[src/rtl/wb_sdr_traffic_gen.sv]
// Wishbone burst traffic generator for SDRAM bring-up: writes a selectable
// data pattern over a region in incrementing bursts, then reads the region
// back and counts mismatches, recording the address of the first one.
module wb_sdr_traffic_gen #(
    parameter int APP_AW    = 26,
    parameter int DW        = 32,
    parameter int BW        = 4,
    parameter int BURST_LEN = 8,
    parameter int TIMEOUT   = 1023
) (
    input  logic              wb_clk_i,
    input  logic              wb_rst_i,
    input  logic              start,
    input  logic [APP_AW-1:0] base_addr,
    input  logic [15:0]       num_words,
    input  logic [1:0]        pattern_sel,
    input  logic              sdr_init_done,
    output logic              busy,
    output logic              done,
    output logic              timeout,
    output logic [15:0]       err_cnt,
    output logic [APP_AW-1:0] first_err_addr,
    output logic              wb_cyc_o,
    output logic              wb_stb_o,
    output logic              wb_we_o,
    output logic [APP_AW-1:0] wb_addr_o,
    output logic [DW-1:0]     wb_dat_o,
    output logic [BW-1:0]     wb_sel_o,
    output logic [2:0]        wb_cti_o,
    input  logic              wb_ack_i,
    input  logic [DW-1:0]     wb_dat_i
);

    localparam int TW = (TIMEOUT < 2) ? 1 : $clog2(TIMEOUT + 1);
    localparam logic [31:0]       LFSR_SEED  = 32'hACE1_0001;
    // Right-shifting Galois form of x^32 + x^22 + x^2 + x + 1
    localparam logic [31:0]       LFSR_TAPS  = 32'h8020_0003;
    localparam logic [APP_AW-1:0] ALIGN_MASK = ~APP_AW'(BW - 1);
    localparam logic [2:0]        CTI_INCR   = 3'b010;
    localparam logic [2:0]        CTI_EOB    = 3'b111;

    typedef enum logic [2:0] {
        S_IDLE,
        S_WAIT_INIT,
        S_WR_BURST,
        S_WR_GAP,
        S_RD_BURST,
        S_RD_GAP,
        S_DONE
    } state_t;

    function automatic logic [31:0] lfsr_step(input logic [31:0] s);
        return (s >> 1) ^ (s[0] ? LFSR_TAPS : 32'h0);
    endfunction

    function automatic logic [DW-1:0] pattern(input logic [15:0] idx,
                                              input logic [31:0] lf,
                                              input logic [1:0]  sel);
        logic [DW-1:0] idx_ext;
        idx_ext = DW'(idx);
        case (sel)
            2'd0:    return idx_ext;
            2'd1:    return lf[DW-1:0];
            2'd2:    return DW'(1'b1) << (idx % DW);
            default: return ~idx_ext;
        endcase
    endfunction

    function automatic logic [15:0] sat_inc(input logic [15:0] v);
        return (v == 16'hFFFF) ? v : v + 16'd1;
    endfunction

    function automatic logic [4:0] burst_len(input logic [15:0] rem);
        return (rem >= 16'(BURST_LEN)) ? 5'(BURST_LEN) : rem[4:0];
    endfunction

    state_t            state_q, state_n;
    logic [APP_AW-1:0] base_q, base_n;
    logic [15:0]       num_q, num_n;
    logic [1:0]        psel_q, psel_n;
    logic [APP_AW-1:0] addr_q, addr_n;
    logic [15:0]       widx_q, widx_n;
    logic [15:0]       rem_q, rem_n;
    logic [4:0]        beats_q, beats_n;
    logic [31:0]       lfsr_q, lfsr_n;
    logic [TW-1:0]     to_q, to_n;
    logic              cyc_q, cyc_n;
    logic              stb_q, stb_n;
    logic              we_q, we_n;
    logic [2:0]        cti_q, cti_n;
    logic              busy_q, busy_n;
    logic              done_q, done_n;
    logic              timeout_q, timeout_n;
    logic [15:0]       err_q, err_n;
    logic [APP_AW-1:0] ferr_q, ferr_n;
    logic              launch, launch_we;
    logic [15:0]       launch_rem;
    logic [DW-1:0]     pat_cur;

    assign pat_cur = pattern(widx_q, lfsr_q, psel_q);

    // Next-state, bus control and result logic for the write/verify sequencer
    always_comb begin
        state_n    = state_q;
        base_n     = base_q;
        num_n      = num_q;
        psel_n     = psel_q;
        addr_n     = addr_q;
        widx_n     = widx_q;
        rem_n      = rem_q;
        beats_n    = beats_q;
        lfsr_n     = lfsr_q;
        to_n       = to_q;
        cyc_n      = cyc_q;
        stb_n      = stb_q;
        we_n       = we_q;
        cti_n      = cti_q;
        busy_n     = busy_q;
        done_n     = done_q;
        timeout_n  = timeout_q;
        err_n      = err_q;
        ferr_n     = ferr_q;
        launch     = 1'b0;
        launch_we  = 1'b0;
        launch_rem = rem_q;

        case (state_q)
            S_IDLE: begin
                if (start) begin
                    base_n    = base_addr & ALIGN_MASK;
                    num_n     = num_words;
                    psel_n    = pattern_sel;
                    addr_n    = base_addr & ALIGN_MASK;
                    widx_n    = 16'd0;
                    rem_n     = num_words;
                    lfsr_n    = LFSR_SEED;
                    busy_n    = 1'b1;
                    done_n    = 1'b0;
                    timeout_n = 1'b0;
                    err_n     = 16'd0;
                    ferr_n    = '0;
                    state_n   = (num_words == 16'd0) ? S_DONE : S_WAIT_INIT;
                end
            end
            S_WAIT_INIT: begin
                if (sdr_init_done) begin
                    launch     = 1'b1;
                    launch_we  = 1'b1;
                    launch_rem = rem_q;
                    state_n    = S_WR_BURST;
                end
            end
            S_WR_BURST, S_RD_BURST: begin
                if (stb_q && wb_ack_i) begin
                    if (state_q == S_RD_BURST && wb_dat_i != pat_cur) begin
                        if (err_q == 16'd0) begin
                            ferr_n = addr_q;
                        end
                        err_n = sat_inc(err_q);
                    end
                    addr_n = addr_q + APP_AW'(BW);
                    widx_n = widx_q + 16'd1;
                    rem_n  = rem_q - 16'd1;
                    lfsr_n = lfsr_step(lfsr_q);
                    to_n   = '0;
                    if (beats_q == 5'd1) begin
                        cyc_n   = 1'b0;
                        stb_n   = 1'b0;
                        we_n    = 1'b0;
                        cti_n   = 3'b000;
                        state_n = (state_q == S_WR_BURST) ? S_WR_GAP : S_RD_GAP;
                    end else begin
                        beats_n = beats_q - 5'd1;
                        cti_n   = (beats_q == 5'd2) ? CTI_EOB : CTI_INCR;
                    end
                end else if (to_q == TW'(TIMEOUT)) begin
                    cyc_n     = 1'b0;
                    stb_n     = 1'b0;
                    we_n      = 1'b0;
                    cti_n     = 3'b000;
                    timeout_n = 1'b1;
                    state_n   = S_DONE;
                end else begin
                    to_n = to_q + TW'(1);
                end
            end
            S_WR_GAP: begin
                launch = 1'b1;
                if (rem_q == 16'd0) begin
                    // Write phase finished: rewind address and pattern for verify
                    addr_n     = base_q;
                    widx_n     = 16'd0;
                    rem_n      = num_q;
                    lfsr_n     = LFSR_SEED;
                    launch_we  = 1'b0;
                    launch_rem = num_q;
                    state_n    = S_RD_BURST;
                end else begin
                    launch_we  = 1'b1;
                    launch_rem = rem_q;
                    state_n    = S_WR_BURST;
                end
            end
            S_RD_GAP: begin
                if (rem_q == 16'd0) begin
                    state_n = S_DONE;
                end else begin
                    launch     = 1'b1;
                    launch_we  = 1'b0;
                    launch_rem = rem_q;
                    state_n    = S_RD_BURST;
                end
            end
            S_DONE: begin
                busy_n  = 1'b0;
                done_n  = 1'b1;
                state_n = S_IDLE;
            end
            default: state_n = S_IDLE;
        endcase

        if (launch) begin
            cyc_n   = 1'b1;
            stb_n   = 1'b1;
            we_n    = launch_we;
            beats_n = burst_len(launch_rem);
            cti_n   = (burst_len(launch_rem) == 5'd1) ? CTI_EOB : CTI_INCR;
            to_n    = '0;
        end
    end

    // State and output registers; reset clears everything, including a live burst
    always_ff @(posedge wb_clk_i) begin
        if (wb_rst_i) begin
            state_q   <= S_IDLE;
            base_q    <= '0;
            num_q     <= '0;
            psel_q    <= '0;
            addr_q    <= '0;
            widx_q    <= '0;
            rem_q     <= '0;
            beats_q   <= '0;
            lfsr_q    <= '0;
            to_q      <= '0;
            cyc_q     <= 1'b0;
            stb_q     <= 1'b0;
            we_q      <= 1'b0;
            cti_q     <= '0;
            busy_q    <= 1'b0;
            done_q    <= 1'b0;
            timeout_q <= 1'b0;
            err_q     <= '0;
            ferr_q    <= '0;
        end else begin
            state_q   <= state_n;
            base_q    <= base_n;
            num_q     <= num_n;
            psel_q    <= psel_n;
            addr_q    <= addr_n;
            widx_q    <= widx_n;
            rem_q     <= rem_n;
            beats_q   <= beats_n;
            lfsr_q    <= lfsr_n;
            to_q      <= to_n;
            cyc_q     <= cyc_n;
            stb_q     <= stb_n;
            we_q      <= we_n;
            cti_q     <= cti_n;
            busy_q    <= busy_n;
            done_q    <= done_n;
            timeout_q <= timeout_n;
            err_q     <= err_n;
            ferr_q    <= ferr_n;
        end
    end

    assign busy           = busy_q;
    assign done           = done_q;
    assign timeout        = timeout_q;
    assign err_cnt        = err_q;
    assign first_err_addr = ferr_q;
    assign wb_cyc_o       = cyc_q;
    assign wb_stb_o       = stb_q;
    assign wb_we_o        = we_q;
    assign wb_addr_o      = addr_q;
    assign wb_dat_o       = (stb_q && we_q) ? pat_cur : '0;
    assign wb_sel_o       = {BW{stb_q}};
    assign wb_cti_o       = cti_q;

endmodule

[config.mk]
export PLATFORM = asap7
export DESIGN_NAME = wb_sdr_traffic_gen
export DESIGN_NICKNAME = d
export VERILOG_FILES = /design/src/rtl/wb_sdr_traffic_gen.sv
export SDC_FILE = /design/constraint.sdc
export NUM_CORES = 1
export LEC_CHECK = 0
export ABC_AREA = 1
export BUFFER_PORTS_ARGS = -buffer_cell BUFx2_ASAP7_75t_R
export CAP_MARGIN = 40
export CORE_ASPECT_RATIO = 0.7
export CORE_MARGIN = 3
export CORE_UTILIZATION = 54
export CORNER = TC
export DETAILED_ROUTE_END_ITERATION = 16
export MAX_ROUTING_LAYER = M5
export PLACE_DENSITY = 0.87
export RECOVER_POWER = 100
export SLEW_MARGIN = 20
export SYNTH_ARGS = -nofsm -noshare
export SYNTH_HDL_FRONTEND = slang
export SYNTH_SLANG_ARGS = --single-unit
[constraint.sdc]
# times in ps, capacitances in fF
create_clock -name wb_clk_i -period 339 [get_ports wb_clk_i]
set_input_delay 50.85 -clock wb_clk_i [delete_from_list [all_inputs] [get_ports wb_clk_i]]
set_output_delay 50.85 -clock wb_clk_i [all_outputs]
set_load 1 [all_outputs]
# ---- Yosys cells after proc, flatten, opt, wreduce, memory -nomap -nowiden
# Index checks and enable logic that the tools add are counted.
dict set report word_totals {
  register_bits 200
  in_bits 81
  output_inout_bits 113
  word_cells 154
}
dict set report op_classes {
  addsub 6
  order_cmp 1
  eq_ne 28
  n_shift 1
  muxes 70
  bitwise_logic 2
  reduce_logical 28
}
# operator count
set op_table {}
lappend op_table {{$pmux W32 S3} 2}
lappend op_table {{$mux W26} 7}
lappend op_table {{$mux W16} 10}
lappend op_table {{$mux W32} 5}
lappend op_table {{$pmux W16 S3} 2}
lappend op_table {{$pmux W26 S3} 1}
lappend op_table {{$pmux W26 S2} 1}
lappend op_table {{$logic_not A16 Y1} 3}
lappend op_table {{$mux W3} 15}
lappend op_table {{$add A16 B1 Y16 const B} 2}
lappend op_table {{$ne A32 B32 Y1} 1}
lappend op_table {{$not A16 Y32} 1}
lappend op_table {{$pmux W16 S2} 1}
lappend op_table {{$shl A1 B5 Y32 const A} 1}
lappend op_table {{$xor A31 B32 Y32} 1}
lappend op_table {{$add A26 B3 Y26 const B} 1}
lappend op_table {{$mux W5} 5}
lappend op_table {{$ne A2 B2 Y1 const B} 11}
lappend op_table {{$mux W10} 2}
lappend op_table {{$eq A16 B16 Y1 const B} 1}
lappend op_table {{$ge A16 B4 Y1 const B} 1}
lappend op_table {{$sub A16 B1 Y16 const B} 1}
lappend op_table {{$pmux W3 S5} 1}
lappend op_table {{$mux W1} 12}
lappend op_table {{other kinds (25)} 48}

# ---- Depth between registers and ports, before layout
# Gate-level depths: netlist (run 1).
dict set report logic_depth {
  ltp_word 8
  depth_mapped 18
  mapped_depth_nobuf 16
}

# ---- Worst setup path before layout (run 1)
# Ideal clock, no wire load.
dict set report synth_timing {
  path_type {register to register}
  from {reg psel_q[0]}
  to {reg ferr_q[13] (netlist: first_err_addr[13])}
  setup_ps 20.5
  t_arrival_ps 371.3
  required_time_ps 318.5
  setup_slack_ps -52.8
  path_stages_with_launch 17
  path_buffers 3
  period_less_slack_ps 391.8
  path_cell_list {DFFHQNx1 > BUFx12f > BUFx12f > AND2x2 > NOR2x1 > NAND2x1 > OAI21x1 > XOR2x2 > NOR2x1 > NAND2x2 > NOR2x2 > NAND3x1 > OAI21x1 > AOI21x1 > BUFx12f > NOR2x2 > NOR2x2}
}
dict set report synth_via {
  elab_chain_len 6
  word_cells_on_any_way 8
  classes_between {eq/ne (4); mux (1); reduce/logical (3)}
}
# element line
set synth_lines {}
lappend synth_lines {{start: declaration} 80} ;# logic [1:0] psel_q, psel_n;
lappend synth_lines {{start signal: assignment} 258} ;# psel_q <= psel_n;
lappend synth_lines {{$eq A2 B2 Y1 (tied with other cells)} 61} ;# case (sel)
lappend synth_lines {{$pmux W32 S3 (*)} 61}
lappend synth_lines {{$ne A32 B32 Y1 (*)} 155} ;# if (state_q == S_RD_BURST && wb_dat_i != pat_cur) begin
lappend synth_lines {{$logic_and A1 B1 Y1 (*)} 155}
lappend synth_lines {{$ne A2 B2 Y1 (no line) (*)} -}
lappend synth_lines {{$reduce_and A5 Y1 (no line) (*)} -}
lappend synth_lines {{end signal: assignment} 273} ;# ferr_q <= ferr_n;
lappend synth_lines {{end: declaration} 95} ;# logic [APP_AW-1:0] ferr_q, ferr_n;
# Mark *: on every way between the ends. The rest lies on a longest branch, timed or not.
# A chain may end at the register's enable or synchronous reset.

# ---- Worst setup path after layout (run 1)
dict set report layout_timing {
  from {reg psel_q[1]}
  to {reg err_q[9] (netlist: err_cnt[9])}
}
dict set report layout_via {
  elab_chain_len 6
  word_cells_on_any_way 8
  classes_between {eq/ne (4); mux (1); reduce/logical (3)}
}
# element line
set layout_lines {}
lappend layout_lines {{$eq A2 B2 Y1 (tied with other cells)} 61}
lappend layout_lines {{$pmux W32 S3 (*)} 61}
lappend layout_lines {{$ne A32 B32 Y1 (*)} 155}
lappend layout_lines {{$logic_and A1 B1 Y1 (*)} 155}
lappend layout_lines {{$ne A2 B2 Y1 (no line) (*)} -}
lappend layout_lines {{$reduce_and A5 Y1 (no line) (*)} -}
lappend layout_lines {{end signal: assignment} 272} ;# err_q <= err_n;
lappend layout_lines {{end: declaration} 94} ;# logic [15:0] err_q, err_n;
# Marked as above.

==> impl_metrics.tcl, run 1 <==
set metrics [dict create \
    worst_setup_path_startpoint "psel_q[1]$_SDFFE_PP0P_" \
    netlist.area_leader.share_pct 28.0 \
    path_buf_inv 5 \
    m2_wl_um 2040 \
    clk_pin_slew_worst_paths_ps 18 \
    power.sequential.fraction_pct 22.5 \
    numPlacedInstances 2176 \
    wl_m4_um 1270 \
    failed_checks "negative setup slack" \
    r2r_cells 16 \
    initial_core_util_pct 55.1 \
    die_height_um 22.2 \
    p_switching_uw 2250 \
    detail_route.iter0.violations 386 \
    yosys.cell_count.top_type "INVx1" \
    finalCritPeriodShare_pct 128 \
    drt-vias-per-instance 8.01 \
    worstHoldPathCells 2 \
    critPathSlowestCell "DFFHQNx2" \
    design.die.area_um2 649 \
    synthCells 1725 \
    crit_path_max_incr_delay_ps 64 \
    m3RoutedLength_um 3080 \
    rows 59 \
    core_region_area_um2 369 \
    setup_viol_count_final 196 \
    die_extent_in_x_um 29.2 \
    fmax_mhz 2310 \
    worst_skew_pair.late_latency_ps 85 \
    power_density_mw_per_mm2 20500 \
    internal-power_uw 3120 \
    path_max_fanout 14 \
    rsz0062_at_grt "yes" \
    worst-endpoint-required_ps 404 \
    wire_length_of_the_first_global_routing_pass_um 9060 \
    r2r_slack_ps -94 \
    synth_compound_area_share_pct 28.2 \
    worstPathCellList "BUFx12f, CKINVDCx16, NAND3x2, BUFx6f, OAI21x1, NAND2x1, XOR2x2, NAND2x1, NOR2x1, NAND3x1, OAI21x1, BUFx3, AOI21x1, BUFx6f, NOR2x1, NOR2x1" \
    ctsRootBufferMaster "BUFx8" \
    r2r_start "psel_q[1]$_SDFFE_PP0P_" \
    asyncSetResetFlopFracSynth_pct 0 \
    most_repeated_library_cell_on_the_critical_path "NOR2x1" \
    worst-setup-path-type "reg2reg" \
    max_cap_viol_count 0 \
    highest-signal-layer "M5" \
    drt_first_pass_iters 6 \
    grtUsageTotal_pct 14.0 \
    whs_ps 3.83 \
    fin_skew_ps 10.5 \
    antenna_diodes 0 \
    routed_wl_um 6650 \
    cell_types_with_the_largest_area_share_after_synthesis "DFFHQNx1 28%, NOR2x1 9.2%, OA21x2 8.8%" \
    min_to "base_q[17]$_SDFFE_PP0P_" \
    netlist_area_um2 203 \
    number_of_global_route_vias_before_repair 15900 \
    post_synth_and_or_nand_nor_area_fraction_pct 30.5 \
    synth_cell_types 47 \
    relSlewSlack_pct 62.0 \
    preCtsSetupSlack_ps -79.6 \
    power.leakage_uw 0.266 \
    routed-via-count 18600 \
    postSynthRegisterBits 195 \
    ys_warn_count 1 \
    timing.final.hold_violations 0 \
    final_net_count 2269 \
    pwr-share-clk_pct 14.1 \
    fin_cells 2319 \
    synth_xor_area_share_pct 2.72 \
    final-max-slew-violation-count 0 \
    post_synth_most_frequent_cells "223 x INVx1, 214 x NOR2x1, 195 x DFFHQNx1" \
    min_path_type "in2reg" \
    grt_max_degree 54 \
    remaining_drc_errors 0 \
    yosys.area.top_type "DFFHQNx1" \
    cts_buffer_depth 2 \
    detail-route-antenna-nets 0 \
    crit-reg2reg-capture "err_cnt[9]$_SDFFE_PP0P_" \
    final_period_minus_worst_setup_slack_ps 433 \
    cts_tree "done" \
    place_congestion 0.664 \
    gate_power_share_pct 63.4 \
    hpwl_after_dpl_um 4460 \
    status "complete, but fails checks" \
    synth_sequential_area_ratio_pct 28.0 \
    placement.io_buffers 187 \
    wl_per_cell_um 2.87 \
    kind_of_start_point_of_the_critical_path "register" \
    vdd_ir_drop_max_uv 8580 \
    ios 194 \
    syn_to_final_growth_pct 29.1 \
    layout-drive-gt1-share_pct 45.4 \
    htree_num_levels 4 \
    worstHoldStart "base_addr[17]" \
    critPathArrivalTime_ps 498 \
    sw_frac_of_total_pct 41.9 \
    post_route_setup_tns_ps -6359 \
    cts_made_buffers 17 \
    tightestPinTransition_ps 121 \
    synth_comb_area_leader "simple AND/OR/NAND/NOR gates" \
    worst_path_dominant_cell_family "simple AND/OR/NAND/NOR gates" \
    critPathCaptureType "register" \
    synth_adder_area_share_pct 0 \
    synth.avg_cell_area_um2 0.118 \
    dominantRegCellSynth "DFFHQNx1" \
    clkSinkCount 195 \
    grt.overflow.total 0 \
    setup_slack_ps -94.2 \
]
[final cells by class]
type	instances	area [µm²]
tie cells	4	0.175
repair buffers	541	52.4
clock buffers	22	6.44
repair inverters	4	0.408
fillers	1304	107
multi-input cells	1188	128
flip-flops and latches	195	56.9
well taps	118	3.44
inverters	237	11.6
clock inverters	10	2.93
[kinds of logic after synthesis]
logic type                Yosys count
DFF                               195
xor gates and xnor gates           34
other                               1
and+or+nand+nor                   647
buffers and inverters             341
AOI/OAI and AO/OA                 507
[timing repair]
action                                  4_1_cts  5_1_grt
endpoints found under the setup margin      159      178
endpoints found under the hold margin        28        3
hold buffers                                 28        3
pin swaps                                    40       64
gates cloned                                 13        8
gates resized for setup                     103       93
setup buffers                                29       40
[per-layer routing]
| layer | vias to the layer above | global-route usage (%) |
|---|---|---|
| M4 | 269 | 5.27 |
| M5 | 0 | 2.20 |
| M2 | 9765 | 24.7 |
| M1 | 6568 | - |
| M7 | - | - |
| M6 | 0 | - |
| M3 | 1977 | 20.4 |
[worst max path at each step]
stage / end / slack (ps) / cells after the start
floorplan: first_err_addr[13]$_SDFFE_PP0P_ / -48 / 15
global placement: first_err_addr[22]$_SDFFE_PP0P_ / -72 / 16
detailed placement: first_err_addr[22]$_SDFFE_PP0P_ / -80 / 16
CTS: first_err_addr[21]$_SDFFE_PP0P_ / -71 / 18
global route: err_cnt[9]$_SDFFE_PP0P_ / -101 / 16
finish: err_cnt[9]$_SDFFE_PP0P_ / -94 / 16
[registers in the layout, summed over array words and instances (netlist names), 3 cells and up]
| signal | flops |
|---|---|
| rem_q | 16 |
| first_err_addr | 24 |
| wb_addr_o | 24 |
| num_q | 16 |
| state_q | 3 |
| beats_q | 5 |
| to_q | 10 |
| base_q | 24 |
| err_cnt | 16 |
| widx_q | 16 |
| lfsr_q | 32 |
[layout by cell type (no fill, tap or decap), types with 4 or more instances in the layout]
| cell type | instances |
|---|---|
| AND2x4 | 11 |
| INVx3 | 6 |
| XOR2x1 | 4 |
| NOR2x1 | 202 |
| BUFx4f | 5 |
| OR4x1 | 9 |
| DFFHQNx1 | 194 |
| AND2x2 | 43 |
| NAND2x2 | 31 |
| BUFx2 | 212 |
| OR2x2 | 6 |
| BUFx6f | 67 |
| AND3x1 | 51 |
| NAND3x1 | 21 |
| XOR2x2 | 18 |
| AND4x1 | 9 |
| NOR2x2 | 39 |
| AO21x1 | 62 |
| AOI211x1 | 8 |
| XNOR2x2 | 10 |
| NOR3x1 | 5 |
| AOI221x1 | 17 |
| INVx1 | 208 |
| NAND2x1 | 169 |
| OA21x2 | 175 |
| OA211x2 | 47 |
| BUFx16f | 16 |
| AO32x1 | 11 |
| OR3x1 | 36 |
| TIELOx1 | 4 |
| BUFx12f | 22 |
| AOI21x1 | 94 |
| AO221x1 | 9 |
| BUFx3 | 234 |
| AOI22x1 | 9 |
| NAND3x2 | 6 |
| OAI21x1 | 74 |
| INVx2 | 16 |
[power by group through the flow]
stage          registers [µW]  logic [µW]  clock network (µW)
2_1_floorplan            1220        2200                   0
3_3_place_gp             1220        2760                   0
3_5_place_dp             1230        2790                   0
4_1_cts                  1200        3040                 752
5_1_grt                  1220        3490                 777
6_report                 1210        3410                 758
[per-stage QoR]
stage	utilization (%)	instance area, µm²	power, µW
6_report	71.1	262	5370
3_5_place_dp	63.9	236	4020
2_1_floorplan	-	207	3420
3_3_place_gp	63.9	236	3980
4_1_cts	69.0	255	4990
5_1_grt	71.1	262	5480
Note: power is estimated with default switching activity, not from simulation.
==> inputs of run 2 (changes only) <==
--- a/config.mk
+++ b/config.mk
@@ -5,12 +5,11 @@
 export SDC_FILE = /design/constraint.sdc
 export NUM_CORES = 1
 export LEC_CHECK = 0
-export ABC_AREA = 1
 export BUFFER_PORTS_ARGS = -buffer_cell BUFx2_ASAP7_75t_R
 export CAP_MARGIN = 40
 export CORE_ASPECT_RATIO = 0.7
 export CORE_MARGIN = 3
-export CORE_UTILIZATION = 54
+export CORE_UTILIZATION = 53
 export CORNER = TC
 export DETAILED_ROUTE_END_ITERATION = 16
 export MAX_ROUTING_LAYER = M5
==> impl_metrics.tcl, run 2 <==
set metrics [dict create \
    status "complete, but fails checks" \
    failed_checks "negative setup slack" \
    die_height_um 21.2 \
    final_net_count 1935 \
    yosys.area.top_type "DFFHQNx1" \
    p_total_uw 4160 \
    r2r_cells 12 \
    area_used_by_multi_input_combinational_logic_um2 104 \
    synthCells 1428 \
    ios 194 \
    gate_power_share_pct 55.8 \
    dominantRegCellSynth "DFFHQNx1" \
    clk_pin_slew_worst_paths_ps 16 \
    rsz0062_at_grt "yes" \
    finalCritPeriodShare_pct 133 \
    core_region_area_um2 322 \
    htree_num_levels 4 \
    fillers 1360 \
    die_extent_in_x_um 27.7 \
    final_cell_area_um2 229 \
    power.sequential.fraction_pct 26.2 \
    fmax_mhz 2210 \
    drt_first_pass_iters 4 \
    ys_warn_count 1 \
    final-max-slew-violation-count 0 \
    min_to "base_q[18]$_SDFFE_PP0P_" \
    relSlewSlack_pct 48.6 \
    hpwl_after_dpl_um 3780 \
    fin_skew_ps 7.60 \
    worstHoldStart "base_addr[18]" \
    syn_to_final_growth_pct 31.1 \
    postSynthRegisterBits 195 \
    placement.io_buffers 187 \
    post_synth_most_frequent_cells "195 x DFFHQNx1, 163 x INVx1, 117 x BUFx2" \
    worstHoldPathCells 2 \
    setup_slack_ps -113 \
    kind_of_start_point_of_the_critical_path "register" \
    netlist.area_leader.share_pct 32.5 \
    p_switching_uw 1500 \
    initial_core_util_pct 54.4 \
    r2r_slack_ps -113 \
    design.die.area_um2 587 \
    vdd_ir_drop_max_uv 12500 \
    detail-route-antenna-nets 0 \
    leading_cell_type_in_the_layout_fill_and_taps_excluded "BUFx3" \
    wire_length_of_the_first_global_routing_pass_um 7620 \
    asyncSetResetFlopFracSynth_pct 0 \
    detail_route.iter0.violations 429 \
    layout-drive-gt1-share_pct 49.5 \
    grtUsageTotal_pct 13.0 \
    routed_wl_um 5390 \
    worst-setup-path-type "reg2reg" \
    cell_types_with_the_largest_area_share_after_synthesis "DFFHQNx1 33%, OA211x2 6.1%, BUFx2 4.9%" \
    preCtsSetupSlack_ps -110 \
    path_max_fanout 6 \
    place_congestion 0.679 \
    post_dp_cell_area_um2 208 \
    routed-via-count 16000 \
    pwr-share-clk_pct 18.0 \
    wl_per_cell_um 2.73 \
    cts_made_buffers 17 \
    clkSinkCount 195 \
    antenna_diodes 0 \
    yosys.cell_count.top_type "DFFHQNx1" \
    internal-power_uw 2660 \
    cts_buffer_depth 2 \
    rows 55 \
    r2r_start "widx_q[3]$_SDFFE_PP0P_" \
    largest_reg_flops 32 \
    synth.avg_cell_area_um2 0.122 \
    ctsRootBufferMaster "BUFx8" \
    drt-vias-per-instance 8.08 \
    power_density_mw_per_mm2 18100 \
    critPathCaptureType "register" \
    numPlacedInstances 1858 \
    registers.top_by_ff_count "lfsr_q" \
    tightestPinTransition_ps 164 \
    worst-endpoint-required_ps 405 \
    final_period_minus_worst_setup_slack_ps 452 \
    critPathArrivalTime_ps 517 \
    grt.overflow.total 0 \
    netlist_area_um2 175 \
    seqCellArea_um2 56.9 \
    synth_sequential_area_ratio_pct 32.5 \
    setup_viol_count_final 177 \
    number_of_global_route_vias_before_repair 13900 \
    worst_skew_pair.late_latency_ps 82 \
    max_cap_viol_count 0 \
    cts_tree "done" \
    min_path_type "in2reg" \
    most_used_cells_in_the_layout_excluding_fill_and_tap_cells "256 x BUFx3, 194 x BUFx2, 193 x DFFHQNx1, 155 x INVx1, 91 x OA211x2" \
    remaining_drc_errors 0 \
    sw_frac_of_total_pct 36.0 \
    timing.final.hold_violations 0 \
    synth_cell_types 38 \
    power.leakage_uw 0.246 \
    crit-reg2reg-capture "err_cnt[8]$_SDFFE_PP0P_" \
    grt_max_degree 44 \
    fin_cells 1975 \
]
run 2: cell types whose count changed after synthesis, moves of 31 or more:
cell / delta
AOI21x1: -49
BUFx2: +39
INVx1: -60
NAND2x1: -98
NOR2x1: -149
OA211x2: +44
OA21x2: -111
OAI21x1: -32
OR2x2: +31
OR4x1: +42
run 2: power groups by stage:
| stage | clock [µW] | sequential, µW | combinational [µW] |
|---|---|---|---|
| after global placement | 0 | 1100 | 1970 |
| after detailed placement | 0 | 1100 | 2000 |
| after global routing | 768 | 1090 | 2390 |
| after floorplan | 0 | 1120 | 1480 |
| final | 749 | 1090 | 2320 |
| after CTS | 746 | 1080 | 2170 |
run 2: stage by stage:
stage               hold slack [ps]  utilization, %  setup TNS (ps)
detailed placement             63.5            64.7           -5568
global route                  0.212            71.3           -8516
floorplan                      59.3               -           -4408
CTS                           0.550            69.3           -5328
finish                         2.70            71.3           -7474
global placement               63.2            64.6           -5333
run 2: layer usage:
layer / wire (µm) / GRT usage, % / up-vias / part of all wire [%]
M1: - / - / 5896 / -
M2: 1760 / 22.2 / 8418 / 33
M3: 2570 / 19.6 / 1440 / 48
M4: 822 / 4.09 / 199 / 15
M5: 241 / 2.58 / 0 / 4.5
M6: 0 / - / 0 / 0
M7: 0 / - / - / 0
run 2: layout make-up:
class                   instances  share of cell area [%]
well taps                     110                    1.40
tie cells                       4                  0.0764
multi-input cells             945                    45.3
inverters                     163                    3.19
clock inverters                 7                   0.375
flip-flops and latches        195                    24.8
repair buffers                528                    21.8
clock buffers                  23                    3.08
run 2: how the worst max path moves through the flow:
| stage | to | slack (ps) | depth (start not counted) | from |
|---|---|---|---|---|
| final | err_cnt[8]$_SDFFE_PP0P_ | -113 | 12 | widx_q[3]$_SDFFE_PP0P_ |
| after CTS | first_err_addr[8]$_SDFFE_PP0P_ | -100 | 11 | widx_q[3]$_SDFFE_PP0P_ |
| after floorplan | wb_addr_o[25]$_SDFFE_PP0P_ | -122 | 10 | wb_addr_o[2]$_SDFFE_PP0P_ |
| after global routing | first_err_addr[16]$_SDFFE_PP0P_ | -116 | 13 | widx_q[3]$_SDFFE_PP0P_ |
| after global placement | first_err_addr[2]$_SDFFE_PP0P_ | -106 | 12 | widx_q[3]$_SDFFE_PP0P_ |
| after detailed placement | first_err_addr[2]$_SDFFE_PP0P_ | -110 | 11 | psel_q[1]$_SDFFE_PP0P_ |
run 2: critical path, cell delays in order, from the launching register on:
cell and delay (ps):
DFFHQNx2 71, BUFx3 27, OR4x1 47, BUFx6f 27, OAI22x1 16, XNOR2x2 28
AND5x1 41, AND5x1 40, AND4x2 44, BUFx6f 28, BUFx6f 22, OR3x1 14
AO32x1 24
run 2: what timing repair did:
action                     CTS  global route
hold buffers                 1             0
hold endpoints to repair     1             0
cloned                       3             6
setup endpoints to repair  150           141
resized for setup           56            91
pin swaps                   33            57
setup buffers               44            41
run 2: logic make-up (layout without fill, tap and decap cells):
logic type             Yosys count  count (layout)  synth area share, %
other                            1               4               0.0250
AO/OA/AOI/OAI                  437             437                 29.7
XOR/XNOR                        43              43                 3.95
AND/OR/NAND/NOR                464             465                 24.4
buffers and inverters          288             721                 9.38
flip-flops                     195             195                 32.5
==> inputs of run 3 (changes only) <==
--- a/config.mk
+++ b/config.mk
@@ -9,11 +9,11 @@
 export CAP_MARGIN = 40
 export CORE_ASPECT_RATIO = 0.7
 export CORE_MARGIN = 3
-export CORE_UTILIZATION = 53
+export CORE_UTILIZATION = 63
 export CORNER = TC
 export DETAILED_ROUTE_END_ITERATION = 16
 export MAX_ROUTING_LAYER = M5
-export PLACE_DENSITY = 0.87
+export PLACE_DENSITY_LB_ADDON = 0.1
 export RECOVER_POWER = 100
 export SLEW_MARGIN = 20
 export SYNTH_ARGS = -nofsm -noshare
==> constraint.sdc (replaced) <==
# times in ps, capacitances in fF
create_clock -name wb_clk_i -period 590 [get_ports wb_clk_i]
set_input_delay 88.5 -clock wb_clk_i [delete_from_list [all_inputs] [get_ports wb_clk_i]]
set_output_delay 88.5 -clock wb_clk_i [all_outputs]
set_load 1 [all_outputs]
==> impl_metrics.tcl, run 3 (synthesis gave the netlist of run 2 again) <==
set metrics [dict create \
    kind_of_start_point_of_the_critical_path "register" \
    r2r_slack_ps 40 \
    rows 50 \
    final-max-slew-violation-count 0 \
    die_height_um 19.9 \
    final_net_count 1622 \
    placement.io_buffers 187 \
    resize_count_post_cts 0 \
    cts_tree "done" \
    cts_setup_buffers 0 \
    cp-endpoint "first_err_addr[2]$_SDFFE_PP0P_" \
    drt-vias-per-instance 8.36 \
    worst-setup-path-type "reg2reg" \
    worst_setup_path_startpoint "psel_q[1]$_SDFFE_PP0P_" \
    path_max_fanout 24 \
    ios 194 \
    htree_num_levels 4 \
    worst_skew_pair.late_latency_ps 90 \
    final_period_minus_worst_setup_slack_ps 550 \
    status "finished, final reports clean" \
    cts_buffer_depth 2 \
    place_congestion 0.642 \
    max_cap_viol_count 0 \
    r2r_start "psel_q[1]$_SDFFE_PP0P_" \
    power_density_mw_per_mm2 10000 \
    clkSinkCount 195 \
    design.die.area_um2 517 \
    routed-via-count 13800 \
    r2r_cells 11 \
    fin_skew_ps 7.24 \
    wl_per_cell_um 2.68 \
    routed_wl_um 4430 \
    critPathCaptureType "register" \
    critPathSlowestCell "DFFHQNx1" \
    syn_to_final_growth_pct 9.34 \
    m2_wl_um 1650 \
    timing.final.hold_violations 0 \
    antenna_diodes 0 \
    worstPathCellList "BUFx3, NOR2x1, AO21x1, OA22x2, XOR2x2, AND4x1, AND4x1, AND4x1, BUFx3, NOR2x1, AOI211x1" \
    finalCritPeriodShare_pct 93.2 \
    grt_max_degree 59 \
    largest_reg_flops 32 \
    post_route_setup_tns_ps 0 \
    rsz0062_at_grt "no" \
    ctsRootBufferMaster "BUFx4" \
    core_region_area_um2 268 \
    most_used_cells_in_the_layout_excluding_fill_and_tap_cells "195 x DFFHQNx1, 195 x BUFx2, 162 x INVx1, 93 x NAND2x1, 91 x OA211x2" \
    whs_ps 32.5 \
    grt.overflow.total 0 \
    setup_viol_count_final 0 \
    drt_first_pass_iters 4 \
    registers.top_by_ff_count "lfsr_q" \
    most_repeated_library_cell_on_the_critical_path "AND4x1" \
    vdd_ir_drop_max_uv 3560 \
    crit_path_max_incr_delay_ps 127 \
    clk_pin_slew_worst_paths_ps 20 \
    highest-signal-layer "M5" \
    min_path_type "in2reg" \
    power.leakage_uw 0.172 \
    number_of_global_route_vias_before_repair 12100 \
    critPathArrivalTime_ps 617 \
    m3RoutedLength_um 2020 \
    grtUsageTotal_pct 12.9 \
    cts_made_buffers 17 \
    detail-route-antenna-nets 0 \
    number_of_buffers_added_to_fix_hold_violations_after_cts 0 \
    hpwl_after_dpl_um 3310 \
    fmax_mhz 1820 \
    crit-reg2reg-capture "first_err_addr[2]$_SDFFE_PP0P_" \
    wl_m4_um 545 \
    die_extent_in_x_um 25.9 \
    worst-endpoint-required_ps 657 \
    tightestPinTransition_ps 220 \
    detail_route.iter0.violations 415 \
    relSlewSlack_pct 31.3 \
    remaining_drc_errors 0 \
    layout-drive-gt1-share_pct 37.3 \
    wire_length_of_the_first_global_routing_pass_um 6610 \
    initial_core_util_pct 65.2 \
]
[run 3: how the worst min path moves through the flow]
stage | end | cells past startpoint | start
final | base_q[13]$_SDFFE_PP0P_ | 2 | base_addr[13]
after global routing | base_q[4]$_SDFFE_PP0P_ | 2 | base_addr[4]
after CTS | base_q[4]$_SDFFE_PP0P_ | 2 | base_addr[4]
after detailed placement | lfsr_q[29]$_SDFFE_PP0P_ | 1 | lfsr_q[29]$_SDFFE_PP0P_
after global placement | lfsr_q[29]$_SDFFE_PP0P_ | 1 | lfsr_q[29]$_SDFFE_PP0P_
after floorplan | lfsr_q[16]$_SDFFE_PP0P_ | 1 | lfsr_q[16]$_SDFFE_PP0P_
[run 3: cell type report]
cell class,count,area [µm²]
clock buffers,26,5.73
tie cells,4,0.175
well taps,100,2.92
flip-flops and latches,195,56.9
clock inverters,6,0.525
inverters,163,7.14
multi-input cells,944,101
fillers,1447,77.1
repair buffers,216,16.3
[run 3: stage by stage]
step / total power (µW) / setup WS (ps) / instances / cell area, µm² / utilization [%]
after floorplan: 1460 / 119 / 1431 / 175 / -
after global placement: 1560 / 77.6 / 1621 / 185 / 69.0
after detailed placement: 1570 / 76.7 / 1622 / 185 / 69.1
after CTS: 1920 / 73.4 / 1654 / 192 / 71.4
after global routing: 1970 / 28.7 / 1654 / 191 / 71.2
final: 1920 / 39.9 / 1654 / 191 / 71.2
[run 3: critical path, delay by kind of cell (launching register included)]
kind / cells / cell delay (ps)
buf+inv: 2 / 106
flops: 1 / 127
simple gates: 5 / 176
xor+xnor: 1 / 36
compound gates: 3 / 75
[run 3: power by group]
group	internal, µW	switching (µW)
clock network	208	151
registers	556	108
logic	426	469
total	1190	728
[run 3: routing by layer]
metal | GRT usage, % | up-vias
M7 | - | -
M6 | - | 0
M5 | 2.71 | 0
M4 | 3.69 | 177
M3 | 18.8 | 953
M2 | 23.1 | 7431
M1 | - | 5272
